$ cat src/rtl/pcie_tl_pkg.sv
// Shared types and constants for the PCIe transaction-layer TX arbiter.
package pcie_tl_pkg;

  localparam int unsigned TLP_HDR_W  = 128;
  localparam int unsigned TLP_DATA_W = 256;

  typedef enum logic [0:0] {
    ARB_IDLE = 1'b0,
    ARB_XFER = 1'b1
  } arb_state_e;

  // One requester beat as seen on a slice of the request bus
  typedef struct packed {
    logic                  sop;
    logic                  eop;
    logic [TLP_HDR_W-1:0]  header;
    logic [TLP_DATA_W-1:0] data;
  } tlp_beat_t;

endpackage

$ cat src/rtl/pcie_tl_rr_pick.sv
// Combinational round-robin picker: first set request after last_grant, wrapping.
module pcie_tl_rr_pick
  import pcie_tl_pkg::*;
#(
  parameter int unsigned NUM_REQ = 3,
  localparam int unsigned IW = (NUM_REQ > 1) ? $clog2(NUM_REQ) : 1
) (
  input  logic [NUM_REQ-1:0] req,
  input  logic [IW-1:0]      last_grant,
  output logic               found,
  output logic [IW-1:0]      idx
);

  always_comb begin
    found = 1'b0;
    idx   = '0;
    for (int i = 1; i <= int'(NUM_REQ); i++) begin
      if (!found && req[IW'((int'(last_grant) + i) % int'(NUM_REQ))]) begin
        found = 1'b1;
        idx   = IW'((int'(last_grant) + i) % int'(NUM_REQ));
      end
    end
  end

endmodule

$ cat src/rtl/pcie_tl_tx_arbiter.sv
// Packet-granular round-robin arbiter onto the DLL TX path.
// Optional credit gating when PCIE_TL_ARB_FC_EN is defined.
module pcie_tl_tx_arbiter
  import pcie_tl_pkg::*;
#(
  parameter int unsigned NUM_REQ          = 3,
  parameter int unsigned DATA_WIDTH       = 256,
  parameter int unsigned TLP_HEADER_WIDTH = 128,
  parameter int unsigned CREDIT_WIDTH     = 8,
  parameter int unsigned INIT_CREDITS     = 16,
  localparam int unsigned IW = (NUM_REQ > 1) ? $clog2(NUM_REQ) : 1
) (
  input  logic                                  clk,
  input  logic                                  rst_n,
  input  logic [NUM_REQ-1:0]                    req_valid,
  input  logic [NUM_REQ-1:0]                    req_sop,
  input  logic [NUM_REQ-1:0]                    req_eop,
  input  logic [NUM_REQ*TLP_HEADER_WIDTH-1:0]   req_header,
  input  logic [NUM_REQ*DATA_WIDTH-1:0]         req_data,
  output logic [NUM_REQ-1:0]                    req_ready,
  output logic                                  tx_valid,
  output logic                                  tx_sop,
  output logic                                  tx_eop,
  output logic [TLP_HEADER_WIDTH-1:0]           tx_header,
  output logic [DATA_WIDTH-1:0]                 tx_data,
  input  logic                                  tx_ready,
  input  logic                                  fc_update,
  input  logic [CREDIT_WIDTH-1:0]               fc_credits,
  output logic [IW-1:0]                         grant_id,
  output logic                                  busy,
  output logic                                  err_no_sop
);

  localparam logic [0:0] ST_IDLE = 1'(ARB_IDLE);
  localparam logic [0:0] ST_XFER = 1'(ARB_XFER);

  logic [0:0]         state, state_n;
  logic [IW-1:0]      last_grant, last_n, grant_n;
  logic               grant_take;
  logic               credit_ok;
  logic               pick_found;
  logic [IW-1:0]      pick_idx;
  logic [NUM_REQ-1:0] cand;
  logic               no_sop_seen;

  assign cand        = req_valid & req_sop & {NUM_REQ{credit_ok}};
  assign no_sop_seen = (state == ST_IDLE) && (|(req_valid & ~req_sop));

  pcie_tl_rr_pick #(.NUM_REQ(NUM_REQ)) u_pick (
    .req        (cand),
    .last_grant (last_grant),
    .found      (pick_found),
    .idx        (pick_idx)
  );

`ifdef PCIE_TL_ARB_FC_EN
  localparam logic [CREDIT_WIDTH:0] CRED_MAX = {1'b0, {CREDIT_WIDTH{1'b1}}};
  logic [CREDIT_WIDTH-1:0] credit_cnt;
  logic [CREDIT_WIDTH:0]   credit_sum;

  assign credit_ok = (credit_cnt != '0);

  // Return and consume in the same cycle, saturating at the counter maximum
  always_comb begin
    credit_sum = {1'b0, credit_cnt};
    if (fc_update)  credit_sum = credit_sum + {1'b0, fc_credits};
    if (grant_take) credit_sum = credit_sum - (CREDIT_WIDTH+1)'(1);
    if (credit_sum > CRED_MAX) credit_sum = CRED_MAX;
  end

  always_ff @(posedge clk) begin
    if (!rst_n) credit_cnt <= CREDIT_WIDTH'(INIT_CREDITS);
    else        credit_cnt <= credit_sum[CREDIT_WIDTH-1:0];
  end
`else
  logic unused_fc;
  assign credit_ok = 1'b1;
  assign unused_fc = ^{fc_update, fc_credits, CREDIT_WIDTH'(INIT_CREDITS)};
`endif

  // Next-state: grant whole packets, release on the EOP transfer
  always_comb begin
    state_n    = state;
    grant_n    = grant_id;
    last_n     = last_grant;
    grant_take = 1'b0;
    case (state)
      ST_IDLE: begin
        if (pick_found) begin
          state_n    = ST_XFER;
          grant_n    = pick_idx;
          grant_take = 1'b1;
        end
      end
      ST_XFER: begin
        if (req_valid[grant_id] && tx_ready && req_eop[grant_id]) begin
          state_n = ST_IDLE;
          last_n  = grant_id;
        end
      end
      default: state_n = ST_IDLE;
    endcase
  end

  // Data path is a pure mux of the granted slice
  always_comb begin
    tx_valid  = 1'b0;
    tx_sop    = 1'b0;
    tx_eop    = 1'b0;
    req_ready = '0;
    tx_header = req_header[int'(grant_id)*TLP_HEADER_WIDTH +: TLP_HEADER_WIDTH];
    tx_data   = req_data[int'(grant_id)*DATA_WIDTH +: DATA_WIDTH];
    if (state == ST_XFER) begin
      tx_valid            = req_valid[grant_id];
      tx_sop              = req_sop[grant_id];
      tx_eop              = req_eop[grant_id];
      req_ready[grant_id] = tx_ready;
    end
  end

  always_ff @(posedge clk) begin
    if (!rst_n) begin
      state      <= ST_IDLE;
      last_grant <= IW'(NUM_REQ - 1);
      grant_id   <= '0;
      busy       <= 1'b0;
      err_no_sop <= 1'b0;
    end else begin
      state      <= state_n;
      last_grant <= last_n;
      grant_id   <= grant_n;
      busy       <= (state_n == ST_XFER);
      if (no_sop_seen) err_no_sop <= 1'b1;
    end
  end

endmodule

$ cat config.mk
export PLATFORM = asap7
export DESIGN_NAME = pcie_tl_tx_arbiter
export DESIGN_NICKNAME = d
export VERILOG_FILES = /design/src/rtl/pcie_tl_pkg.sv /design/src/rtl/pcie_tl_rr_pick.sv /design/src/rtl/pcie_tl_tx_arbiter.sv
export SDC_FILE = /design/constraint.sdc
export NUM_CORES = 1
export LEC_CHECK = 0
export BUFFER_PORTS_ARGS = -buffer_cell BUFx4_ASAP7_75t_R
export CORE_AREA = 1 1 53.1 53.3
export CORNER = BC
export DETAILED_ROUTE_END_ITERATION = 12
export DIE_AREA = 0 0 54.1 54.3
export GPL_ROUTABILITY_DRIVEN = 0
export GPL_TIMING_DRIVEN = 0
export PLACE_DENSITY_LB_ADDON = 0.1
export SLEW_MARGIN = 20
export SYNTH_ARGS = -nofsm -noshare
export SYNTH_HDL_FRONTEND = slang
export SYNTH_HIERARCHICAL = 1
export SYNTH_MINIMUM_KEEP_SIZE = 0
export SYNTH_SLANG_ARGS = --single-unit
$ cat constraint.sdc
# times in ps, capacitances in fF
create_clock -name clk -period 181 [get_ports clk]
set_input_delay 9.05 -clock clk [delete_from_list [all_inputs] [get_ports clk]]
set_output_delay 9.05 -clock clk [all_outputs]
set_load 5 [all_outputs]
$ cat asap7_excerpts/config.mk
# From asap7/config.mk (excerpt)
# A value set with ?= is a default, which the design's own settings replace.
export DONT_USE_CELLS          = *x1p*_ASAP7* *xp*_ASAP7*
export DONT_USE_CELLS          += SDF* ICG*
export IO_PLACER_H             ?= M4
export IO_PLACER_V             ?= M5
export PLACE_DENSITY ?= 0.60
export MIN_ROUTING_LAYER       ?= M2
export MIN_CLK_ROUTING_LAYER   ?= M4
export MAX_ROUTING_LAYER       ?= M7
$ cat asap7_excerpts/tech.lef
# From asap7/lef/asap7_tech_1x_201209.lef (excerpt)
LAYER M1
  TYPE ROUTING ;
  DIRECTION VERTICAL ;
  PITCH 0.036 ;
  WIDTH 0.018 ;
END M1
LAYER M2
  TYPE ROUTING ;
  DIRECTION HORIZONTAL ;
  WIDTH 0.018 ;
  PITCH 0.045 0.036 ;
END M2
LAYER M3
  TYPE ROUTING ;
  DIRECTION VERTICAL ;
  PITCH 0.036 ;
  WIDTH 0.018 ;
END M3
LAYER M4
  TYPE ROUTING ;
  DIRECTION HORIZONTAL ;
  PITCH 0.048 ;
  WIDTH 0.024 ;
END M4
LAYER M5
  TYPE ROUTING ;
  DIRECTION VERTICAL ;
  PITCH 0.048 ;
  WIDTH 0.024 ;
END M5
LAYER M6
  TYPE ROUTING ;
  DIRECTION HORIZONTAL ;
  PITCH 0.064 ;
  WIDTH 0.032 ;
END M6
LAYER M7
  TYPE ROUTING ;
  DIRECTION VERTICAL ;
  PITCH 0.064 ;
  WIDTH 0.032 ;
  TYPE ROUTING ;
  DIRECTION VERTICAL ;
END M7
# From asap7/lef/asap7sc7p5t_28_R_1x_220121a.lef (excerpt)
SITE asap7sc7p5t
  CLASS CORE ;
  SIZE 0.054 BY 0.270 ;
END asap7sc7p5t
$ cat asap7_excerpts/setRC.tcl
# From asap7/setRC.tcl (excerpt)
# Resistance in kohm and capacitance in fF, per um of wire. Final timing uses extracted values instead.
set_layer_rc -layer M2 -resistance 4.62311E-02 -capacitance 1.84542E-01
set_layer_rc -layer M3 -resistance 3.63251E-02 -capacitance 1.53955E-01
set_layer_rc -layer M4 -resistance 2.03083E-02 -capacitance 1.89434E-01
set_layer_rc -layer M5 -resistance 1.93005E-02 -capacitance 1.71593E-01
set_layer_rc -layer M6 -resistance 1.18619E-02 -capacitance 1.76146E-01
set_layer_rc -layer M7 -resistance 1.25311E-02 -capacitance 1.47030E-01
set_wire_rc -signal -resistance 3.23151E-02 -capacitance 1.73323E-01
set_wire_rc -clock -resistance 5.13971E-02 -capacitance 1.44549E-01
$ cat asap7_excerpts/cells.lib
/* Excerpt of the cell library that the flow read, with its values unchanged. Cells: for some kinds
   of gate, the type with the most total area after synthesis (run 1). Some cells of the worst setup
   path after synthesis (run 1) are included. Some of that path's arcs have their delay table, with
   only the index points near the path's slews and loads. Where several tables fit an arc's edges,
   the slowest sets its delay; tables that set no delay on this path are left out. The other tables
   are samples, cut to their first index points. Units and nominal conditions, the same in each
   file, are given once. Everything else is left out. */
/* asap7/lib/NLDM/asap7sc7p5t_AO_RVT_FF_nldm_211120.lib.gz */
library (asap7sc7p5t_AO_RVT_FF_nldm_211120) {
  delay_model : table_lookup;
  capacitive_load_unit (1,ff);
  leakage_power_unit : "1pW";
  time_unit : "1ps";
  voltage_unit : "1V";
  nom_temperature : 0;
  nom_voltage : 0.77;
  operating_conditions (PVT_0P77V_0C) {
    process : 1;
    temperature : 0;
    voltage : 0.77;
  }
  lu_table_template (delay_template_7x7_x1) {
    variable_1 : input_net_transition;
    variable_2 : total_output_net_capacitance;
  }
  power_lut_template (power_template_7x7_x1) {
    variable_1 : input_transition_time;
    variable_2 : total_output_net_capacitance;
  }
  cell (AO21x1_ASAP7_75t_R) {
    area : 0.08748;
    pin (Y) {
      direction : output;
      function : "(A1 * A2) + (B)";
      timing () {
        related_pin : "A1";
        timing_sense : positive_unate;
        timing_type : combinational;
        cell_fall (delay_template_7x7_x1) {
          index_1 ("10, 20");
          index_2 ("0.72, 1.44");
          values ( \
            "15.7496, 17.9323", \
            "18.6259, 20.8265" \
          );
        }
      }
    }
    pin (A1) {
      direction : input;
      capacitance : 0.620008;
    }
    pin (A2) {
      direction : input;
      capacitance : 0.634173;
    }
    pin (B) {
      direction : input;
      capacitance : 0.634463;
    }
  }
  cell (AO22x1_ASAP7_75t_R) {
    area : 0.13122;
    leakage_power () {
      value : 71.8776;
    }
    pin (Y) {
      direction : output;
      function : "(A1 * A2) + (B1 * B2)";
      timing () {
        related_pin : "B1";
        timing_sense : positive_unate;
        timing_type : combinational;
        when : "(!A1 * A2 * B2)";
        cell_fall (delay_template_7x7_x1) {
          index_1 ("5, 10");
          index_2 ("1.44, 2.88, 5.76, 11.52");
          values ( \
            "20.2715, 24.2617, 31.3879, 44.9181", \
            "21.6672, 25.6709, 32.7941, 46.324" \
          );
        }
      }
      internal_power () {
        related_pin : "B2";
        when : "(!A1 * !A2 * B1)";
        rise_power (power_template_7x7_x1) {
          index_1 ("5, 10, 20");
          index_2 ("0.72, 1.44, 2.88");
          values ( \
            "0.130916, 0.136269, 0.142077", \
            "0.126474, 0.131515, 0.137393", \
            "0.122539, 0.12591, 0.13069" \
          );
        }
      }
    }
    pin (A1) {
      direction : input;
      capacitance : 0.415121;
    }
    pin (A2) {
      direction : input;
      capacitance : 0.451093;
    }
    pin (B1) {
      direction : input;
      capacitance : 0.439486;
    }
    pin (B2) {
      direction : input;
      capacitance : 0.466129;
    }
  }
}
/* asap7/lib/NLDM/asap7sc7p5t_INVBUF_RVT_FF_nldm_220122.lib.gz */
library (asap7sc7p5t_INVBUF_RVT_FF_nldm_211120) {
  lu_table_template (delay_template_7x7_x1) {
    variable_1 : input_net_transition;
    variable_2 : total_output_net_capacitance;
  }
  cell (BUFx2_ASAP7_75t_R) {
    area : 0.0729;
    leakage_power () {
      value : 86.9786;
    }
    pin (Y) {
      direction : output;
      function : "A";
      timing () {
        related_pin : "A";
        timing_sense : positive_unate;
        timing_type : combinational;
        cell_fall (delay_template_7x7_x1) {
          index_1 ("10, 20, 40");
          index_2 ("5.76, 11.52");
          values ( \
            "21.0313, 27.9712", \
            "24.1683, 31.066", \
            "29.1814, 36.1697" \
          );
        }
      }
    }
    pin (A) {
      direction : input;
      capacitance : 0.577042;
    }
  }
  cell (BUFx3_ASAP7_75t_R) {
    area : 0.08748;
    pin (Y) {
      direction : output;
      function : "A";
      timing () {
        related_pin : "A";
        timing_sense : positive_unate;
        timing_type : combinational;
        cell_fall (delay_template_7x7_x1) {
          index_1 ("5, 10");
          index_2 ("5.76, 11.52");
          values ( \
            "16.5021, 21.2998", \
            "18.1104, 22.91" \
          );
        }
      }
    }
    pin (A) {
      direction : input;
      capacitance : 0.693513;
    }
  }
  cell (BUFx6f_ASAP7_75t_R) {
    area : 0.1458;
    pin (Y) {
      direction : output;
      function : "A";
      timing () {
        related_pin : "A";
        timing_sense : positive_unate;
        timing_type : combinational;
        cell_fall (delay_template_7x7_x1) {
          index_1 ("10, 20");
          index_2 ("5.76, 11.52, 23.04");
          values ( \
            "14.9841, 17.745, 22.5971", \
            "18.0847, 20.795, 25.6444" \
          );
        }
      }
    }
    pin (A) {
      direction : input;
      capacitance : 1.33316;
    }
  }
  cell (INVx2_ASAP7_75t_R) {
    area : 0.05832;
    pin (Y) {
      direction : output;
      function : "!A";
      timing () {
        related_pin : "A";
        timing_sense : negative_unate;
        timing_type : combinational;
        cell_fall (delay_template_7x7_x1) {
          index_1 ("10, 20, 40");
          index_2 ("1.44, 2.88, 5.76");
          values ( \
            "5.5889, 7.70026, 11.1566", \
            "7.02784, 9.84565, 14.151", \
            "8.81972, 12.6278, 18.3764" \
          );
        }
      }
    }
    pin (A) {
      direction : input;
      capacitance : 1.32045;
    }
  }
}
/* asap7/lib/NLDM/asap7sc7p5t_SIMPLE_RVT_FF_nldm_211120.lib.gz */
library (asap7sc7p5t_SIMPLE_RVT_FF_nldm_250407) {
  cell (AND2x2_ASAP7_75t_R) {
    area : 0.08748;
    cell_leakage_power : 91.3895;
    leakage_power () {
      value : 91.3895;
    }
    pin (Y) {
      direction : output;
      function : "(A * B)";
    }
    pin (A) {
      direction : input;
      capacitance : 0.565527;
    }
    pin (B) {
      direction : input;
      capacitance : 0.577011;
    }
  }
  cell (NAND2x1_ASAP7_75t_R) {
    area : 0.08748;
    cell_leakage_power : 73.0228;
    leakage_power () {
      value : 73.0228;
    }
    pin (Y) {
      direction : output;
      function : "(!A) + (!B)";
    }
    pin (A) {
      direction : input;
      capacitance : 1.07898;
    }
    pin (B) {
      direction : input;
      capacitance : 1.08055;
    }
  }
}
/* asap7/lib/NLDM/asap7sc7p5t_SEQ_RVT_FF_nldm_220123.lib */
library (asap7sc7p5t_SEQ_RVT_FF_nldm_220123) {
  lu_table_template (delay_template_7x7) {
    variable_1 : input_net_transition;
    variable_2 : total_output_net_capacitance;
  }
  cell (DFFHQNx1_ASAP7_75t_R) {
    area : 0.2916;
    leakage_power () {
      value : 150.698;
    }
    pin (QN) {
      direction : output;
      function : "IQN";
      timing () {
        related_pin : "CLK";
        timing_sense : non_unate;
        timing_type : rising_edge;
        cell_rise (delay_template_7x7) {
          index_1 ("5, 10");
          index_2 ("1.44, 2.88, 5.76, 11.52");
          values ( \
            "37.0862, 42.5329, 51.6495, 67.6078", \
            "38.6193, 44.0722, 53.2093, 69.1807" \
          );
        }
      }
    }
    pin (CLK) {
      direction : input;
      capacitance : 0.52201;
    }
    pin (D) {
      direction : input;
      capacitance : 0.62135;
    }
    ff (IQN,IQNN) {
      clocked_on : "CLK";
      next_state : "!D";
    }
  }
}
# ---- Use of the excerpt's cells after synthesis (run 1)
# lib_cell n area_um2
set synth_cell_usage {}
lappend synth_cell_usage {AO22x1 345 45.271}
lappend synth_cell_usage {AND2x2 394 34.467}
lappend synth_cell_usage {AO21x1 388 33.942}
lappend synth_cell_usage {BUFx2 127 9.258}
lappend synth_cell_usage {BUFx3 40 3.499}
lappend synth_cell_usage {DFFHQNx1 6 1.750}
lappend synth_cell_usage {NAND2x1 7 0.612}
lappend synth_cell_usage {BUFx6f 4 0.583}
lappend synth_cell_usage {INVx2 2 0.117}
lappend synth_cell_usage {{types not in the excerpt (16)} 73 8.938}
lappend synth_cell_usage {{all cells} 1386 138.437}

# ---- Worst setup path after synthesis (run 1), arc by arc
# Ideal clock, no wire load.
dict set report synth_path_start {
  kind {register -> output}
  launch_clock_arrival_ps 0.0
}
# lib_cell pins edges in_slew_ps fanout load_fF cell_delay_ps
set synth_arcs {}
lappend synth_arcs {DFFHQNx1 {CLK -> QN} {rise -> rise} 0.0 5 4.36 45.7}
lappend synth_arcs {INVx2 {A -> Y} {rise -> fall} 34.2 3 2.55 11.0}
lappend synth_arcs {BUFx6f {A -> Y} {fall -> fall} 13.6 10 6.23 16.3}
lappend synth_arcs {BUFx3 {A -> Y} {fall -> fall} 8.8 10 6.70 18.5}
lappend synth_arcs {BUFx2 {A -> Y} {fall -> fall} 14.3 10 6.12 22.8}
lappend synth_arcs {AO21x1 {A1 -> Y} {fall -> fall} 18.2 1 0.43 17.2}
lappend synth_arcs {AO22x1 {B1 -> Y} {fall -> fall} 6.1 1 5.00 29.8}
dict set report synth_capture {
  arrival_ps 161.4
  required_ps 172.0
  setup_slack_ps 10.6
}

==> run_results.csv, run 1 <==
group,metric,value,unit
sta,rsz0062_at_grt,"true",
worst_hold_path,min_path_cells,3,
yosys,synthTopCellsByArea,"AO22x1 33%, AND2x2 25%, AO21x1 25%",
route,vias_per_cell,7.068,
yosys,async_flop_share,0,%
yosys,syn_nets,2559,
clock_network,cts_buffers,3,
route,detail-route-antenna-nets,0,
yosys,ys_seq_area_share,1.264,%
critical_path,slowest_delay,52,ps
route,initialDrtViolationCount,278,
worst_hold_path,min_to,"busy",
finish,fillers,11330,
route,dr_total_vias,25090,
global_route,grt_pass1_vias,22620,
critical_path,cp-end-kind,"output port",
floorplanning,rows,193,
floorplanning,die-area,2938,um2
yosys,synth_top_area_cell,"AO22x1",
floorplanning,core_area,2713,um2
clock_network,clock_sinks,6,
clock_network,h-tree-depth,1,
critical_path,r2r-start,"grant_id[1]",
placement,placement.io_buffers,1557,
finish,fin_util,12.05,%
power_and_ir_drop,powerDensity,17520,nW/um2
sta,worst_pin_slew,60.29,ps
yosys,synth.distinct_cells,25,
sta,relSlewSlack,81.16,%
critical_path,critPathTopFamily,"buffers and inverters",
route,routed_wl,26.24,mm
status,outcome,"complete, but fails checks",
clock_network,root_buffer,"BUFx16f",
sta,hold_viol,0,
critical_path,crit_fanout,10,
floorplanning,die_h,54.30,um
floorplanning,initial_utilization,5.103,%
sta,setup_ws,-83.37,ps
sta,finalCriticalPeriod,264.4,ps
finish,antenna_cells,0,
clock_network,postCtsHoldBufs,0,
critical_path,crit_path_start_kind,"flop",
critical_path,cp.required,172,ps
route,highest_layer,"M6",
global_route,grt_pass1_wl,30.68,mm
power_and_ir_drop,ir_worst_vdd,3959,uV
floorplanning,ios,1567,
sta,fmax,3783,MHz
worst_hold_path,hold_start,"rst_n",
floorplanning,fp.dieW,54.10,um
yosys,yosysMostFrequentCell,"AND2x2",
power_and_ir_drop,power,0.005727,W
critical_path,r2r_cells,6,
global_route,track_usage,10.17,%
sta,fin_worst_skew,1.148,ps
finish,synthToLayoutAreaGrowth,136.2,%
power_and_ir_drop,leakage,222.0,nW
finish,final_area,326.9,um2
sta,period_share,146.1,%
yosys,yosys-top-cells-count,"394 x AND2x2, 388 x AO21x1, 345 x AO22x1, 127 x BUFx2",
yosys,syn_avg_cell_area,0.09988,um2
yosys,yosysTopAreaCellShare,32.70,%
clock_network,cts_tree,"done",
status,violations,"negative setup slack",
yosys,netlist_area,138.4,um2
finish,layout-drive-gt1-share,76.39,%
yosys,yosysWarnings,33,
yosys,synth_flop_cell,"DFFHQNx1",
critical_path,path_buf_inv,6,
sta,slew_violations,0,
route,dr_wl_m3,9.403,mm
global_route,grt_max_degree,11,
sta,setup_viol,394,
critical_path,crit_top_cell,"BUFx12f",
yosys,ys_seq_elements,6,
clock_network,path_clk_slew,5,ps
global_route,overflow,0,
yosys,synthCells,1386,
critical_path,crit_chain,"INVx3 -> BUFx12f -> BUFx12f -> BUFx12f -> BUFx6f -> AO21x1 -> AO22x1 -> BUFx4",
critical_path,cp_slowest_cell,"DFFHQNx2",
placement,hpwl,24.20,mm
run,maxCapViolations,0,
clock_network,clock_latency,28,ps
route,wl_m2,9.134,mm
route,drc,0,
critical_path,crit_type,"flop to output port",
critical_path,worstReg2RegEnd,"last_grant[0]",
clock_network,clock_path_buffers,2,
route,drt_first_pass_iters,4,
critical_path,worstPathArrival,255,ps
route,wl_m4,4.432,mm
finish,fin_nets,4144,
placement,dpl_cell_area,314.3,um2
critical_path,r2r_slack,-15,ps
route,wl_per_cell,7.392,um
worst_hold_path,hp-class,"input pin to flop",
[state kept, by name, summed over array words and instances, names as in the netlist]
register	flops
busy	1
last_grant	2
err_no_sop	1
grant_id	2
[worst reg2reg max path, stage delays in order (launching register included)]
cell and delay [ps]:
DFFHQNx2 53, BUFx12f 23, BUFx3 24, AND2x4 16, AOI22x1 22, NOR3x1 23
OA211x2 28
[layout by cell type (no fill, tap or decap), types with 2 or more instances in the layout]
master / Yosys / routed
NOR2x1: 4 / 4
BUFx4: 0 / 1490
OA211x2: 5 / 5
BUFx3: 40 / 52
BUFx2: 127 / 70
AO21x2: 0 / 5
AOI21x1: 2 / 2
INVx1: 9 / 9
NAND2x1: 7 / 7
AND2x2: 394 / 394
BUFx16f: 0 / 3
AND3x1: 3 / 3
BUFx6f: 4 / 69
BUFx12f: 0 / 20
AO22x2: 40 / 102
BUFx4f: 0 / 49
AO21x1: 388 / 383
DFFHQNx2: 0 / 2
DFFHQNx1: 6 / 4
AO22x1: 345 / 283
[cell families (layout without fill, tap and decap cells)]
logic type / count (synthesis) / count (layout) / share of synthesized area (%)
AO/OA/AOI/OAI: 784 / 784 / 62.41
AND/OR/NAND/NOR: 414 / 415 / 26.32
buffers and inverters: 182 / 1764 / 10.01
flip-flops: 6 / 6 / 1.264
[worst max-delay path by stage]
stage | startpoint | to | depth (start not counted)
5_1_grt | grant_id[1] | tx_data[226] | 8
3_3_place_gp | grant_id[0] | tx_data[48] | 5
2_1_floorplan | grant_id[1] | tx_data[10] | 6
4_1_cts | grant_id[1] | tx_data[224] | 8
6_report | grant_id[1] | tx_data[187] | 8
3_5_place_dp | grant_id[0] | tx_data[48] | 5
[per-layer routing]
layer  vias to the layer above  GRT usage (%)
M1                        8332              -
M2                       13200          19.18
M3                        2540          15.95
M4                        1000          9.028
M5                          18          7.101
M6                           0        0.09648
M7                           -              0
[through the flow]
| step | hold WS (ps) | cells | TNS, ps | setup WS [ps] |
|---|---|---|---|---|
| 6_report | 6.591 | 3550 | -26379 | -83.37 |
| 5_1_grt | 7.632 | 3550 | -31298 | -97.56 |
| 4_1_cts | 4.760 | 3538 | -27734 | -83.54 |
| 3_5_place_dp | 34.13 | 3524 | -23553 | -87.06 |
| 3_3_place_gp | 34.53 | 3524 | -23624 | -86.61 |
| 2_1_floorplan | 8.116 | 1386 | 0 | 10.57 |
[layout make-up]
| type | count | area [um2] | share of cell area (%) |
|---|---|---|---|
| clock buffer | 3 | 0.9623 | 0.2943 |
| sequential | 6 | 1.779 | 0.5441 |
| buffer | 171 | 18.75 | 5.735 |
| tap | 581 | 16.94 | 5.182 |
| timing repair buffer | 1579 | 164.0 | 50.16 |
| inverter | 11 | 0.5249 | 0.1605 |
| multi-input combinational | 1199 | 124.0 | 37.92 |
[power by group]
group          switching, W   total, W  leakage, nW  internal [W]
clock             0.0000329   0.000183        0.978      0.000150
sequential       0.00000645  0.0000635         1.01     0.0000570
combinational       0.00269    0.00548          220       0.00279
[what timing repair did]
| action | 4_1_cts | 5_1_grt |
|---|---|---|
| setup buffers | 7 | 9 |
| cloned | 4 | 3 |
| hold endpoints to repair | 0 | 0 |
| pin swaps | 4 | 26 |
| endpoints found under the setup margin | 395 | 394 |
| gates resized for setup | 217 | 144 |
No activity file was read; power rests on OpenSTA's default activity.
==> inputs of run 2 (changes only) <==
--- a/config.mk
+++ b/config.mk
@@ -12,7 +12,7 @@
 export DIE_AREA = 0 0 54.1 54.3
 export GPL_ROUTABILITY_DRIVEN = 0
 export GPL_TIMING_DRIVEN = 0
-export PLACE_DENSITY_LB_ADDON = 0.1
+export PLACE_DENSITY = 0.32
 export SLEW_MARGIN = 20
 export SYNTH_ARGS = -nofsm -noshare
 export SYNTH_HDL_FRONTEND = slang
==> run_results.csv, run 2 (synthesis gave the netlist of run 1 again) <==
group,metric,value,unit
clock_network,cts_buffers,3,
placement,dpl_cell_area,314.3,um2
sta,fin_tns_setup,-31211,ps
critical_path,r2r-start,"grant_id[1]",
route,drc,0,
critical_path,cp.required,172,ps
power_and_ir_drop,p_sw_share,45.78,%
finish,seq_area,1.779,um2
sta,setup_viol,394,
global_route,grt_pass1_wl,29.27,mm
critical_path,crit_type,"flop to output port",
route,initialDrtViolationCount,286,
power_and_ir_drop,p_int,0.003503,W
route,detail-route-antenna-nets,0,
status,outcome,"complete, but fails checks",
power_and_ir_drop,ir_worst_vdd,2890,uV
route,wl_per_cell,6.908,um
sta,slew_violations,0,
finish,fin_util,13.10,%
run,maxCapViolations,0,
sta,setup_ws,-97.38,ps
critical_path,r2r_slack,-54,ps
critical_path,crit_fanout,10,
floorplanning,die_h,54.30,um
clock_network,h-tree-depth,1,
clock_network,path_clk_slew,5,ps
critical_path,r2r_cells,10,
clock_network,clock_path_buffers,2,
finish,reg_top3,"grant_id: 2 flops, last_grant: 2 flops",
sta,hold_viol,0,
finish,final_area,355.4,um2
critical_path,worstPathArrival,269,ps
sta,finalCriticalPeriod,278.4,ps
clock_network,clock_latency,28,ps
finish,layout_commonest_cell,"BUFx4",
finish,antenna_cells,0,
finish,fin_nets,4214,
critical_path,crit_start,"grant_id[1]",
clock_network,clock_sinks,6,
clock_network,root_buffer,"BUFx16f",
route,vias_per_cell,6.990,
floorplanning,core_area,2713,um2
placement,placement.io_buffers,1557,
global_route,overflow,0,
finish,final_cell_mix,"1,349 x BUFx4, 386 x AO21x1, 336 x AND2x2",
status,violations,"negative setup slack",
worst_hold_path,hp-class,"input pin to flop",
power_and_ir_drop,leakage,263.7,nW
sta,fmax,3592,MHz
critical_path,cp-endpoint,"tx_header[67]",
finish,fillers,11150,
finish,multiInputGateArea,129.5,um2
floorplanning,fp.dieW,54.10,um
power_and_ir_drop,combPwrFrac,96.2,%
global_route,grt_max_degree,12,
power_and_ir_drop,power_frac_clock,2.8,%
power_and_ir_drop,p_seq_share,1.0,%
sta,worst_pin_slew,98.06,ps
power_and_ir_drop,net-switching-power,0.002958,W
sta,fin_worst_skew,0.5437,ps
route,drt_first_pass_iters,4,
critical_path,worstReg2RegEnd,"last_grant[0]",
critical_path,crit_path_start_kind,"flop",
route,dr_total_vias,25310,
global_route,grt_pass1_vias,23620,
global_route,track_usage,9.674,%
floorplanning,rows,193,
floorplanning,die-area,2938,um2
floorplanning,ios,1567,
floorplanning,initial_utilization,5.103,%
sta,relSlewSlack,69.36,%
route,routed_wl,25.01,mm
sta,fin_hold_ws,15.41,ps
sta,period_share,153.8,%
clock_network,cts_tree,"done",
worst_hold_path,hold_start,"tx_ready",
sta,rsz0062_at_grt,"true",
placement,hpwl,22.79,mm
finish,synthToLayoutAreaGrowth,156.7,%
critical_path,cp-end-kind,"output port",
finish,layout-drive-gt1-share,81.84,%
power_and_ir_drop,powerDensity,18180,nW/um2
-- run 2: area by class of cell --
| class | instances | area share [%] |
|---|---|---|
| Buffer | 166 | 6.240 |
| Clock buffer | 3 | 0.2708 |
| Inverter | 11 | 0.1600 |
| Multi-Input combinational cell | 1199 | 36.45 |
| Sequential cell | 6 | 0.5005 |
| Tap cell | 581 | 4.767 |
| Timing Repair Buffer | 1654 | 51.61 |
-- run 2: worst min-delay path by stage --
| stage | to | slack (ps) | cells after the start |
|---|---|---|---|
| finish | busy | 15 | 4 |
| global placement | busy | 32 | 3 |
| detailed placement | busy | 32 | 3 |
| floorplan | busy | 8 | 2 |
| CTS | busy | 12 | 4 |
| global route | busy | 16 | 4 |
-- run 2: layer usage --
layer  track usage (%)  vias to the layer above  wire length [um]
M1                   -                     8472                 -
M2               15.85                    13150              7555
M3               15.36                     2671              9066
M4               10.91                      968              5288
M5               6.607                       40              2988
M6              0.3734                        4               103
M7                   0                        -                 6
-- run 2: power by group through the flow --
stage / clock, W / sequential, W / combinational, W
finish: 0.000183 / 0.0000616 / 0.00622
global route: 0.000186 / 0.0000620 / 0.00645
CTS: 0.000183 / 0.0000617 / 0.00616
detailed placement: 0 / 0.0000635 / 0.00534
global placement: 0 / 0.0000634 / 0.00535
floorplan: 0 / 0.0000616 / 0.00247
-- run 2: critical path, stage by stage (launching register included) --
cell and delay (ps):
DFFHQNx2 44, BUFx6f 17, BUFx3 15, BUFx6f 14, BUFx12f 13, BUFx3 20
BUFx4f 16, AND2x2 16, AO21x1 26, AO22x2 27, BUFx6f 14
-- run 2: through the flow --
step,power (W),instances,setup slack [ps]
after global placement,0.005409,3524,-129.6
after detailed placement,0.005399,3524,-130.9
after floorplan,0.002536,1386,10.57
after global routing,0.006694,3620,-106.7
final,0.006461,3620,-97.38
after CTS,0.006404,3603,-98.20
-- run 2: timing repair --
item,in CTS,in global routing
resized for setup,878,181
gates cloned,30,7
setup endpoints to repair,394,394
hold buffers,1,0
setup buffers,45,22
pin swaps,76,29
hold endpoints to repair,1,0
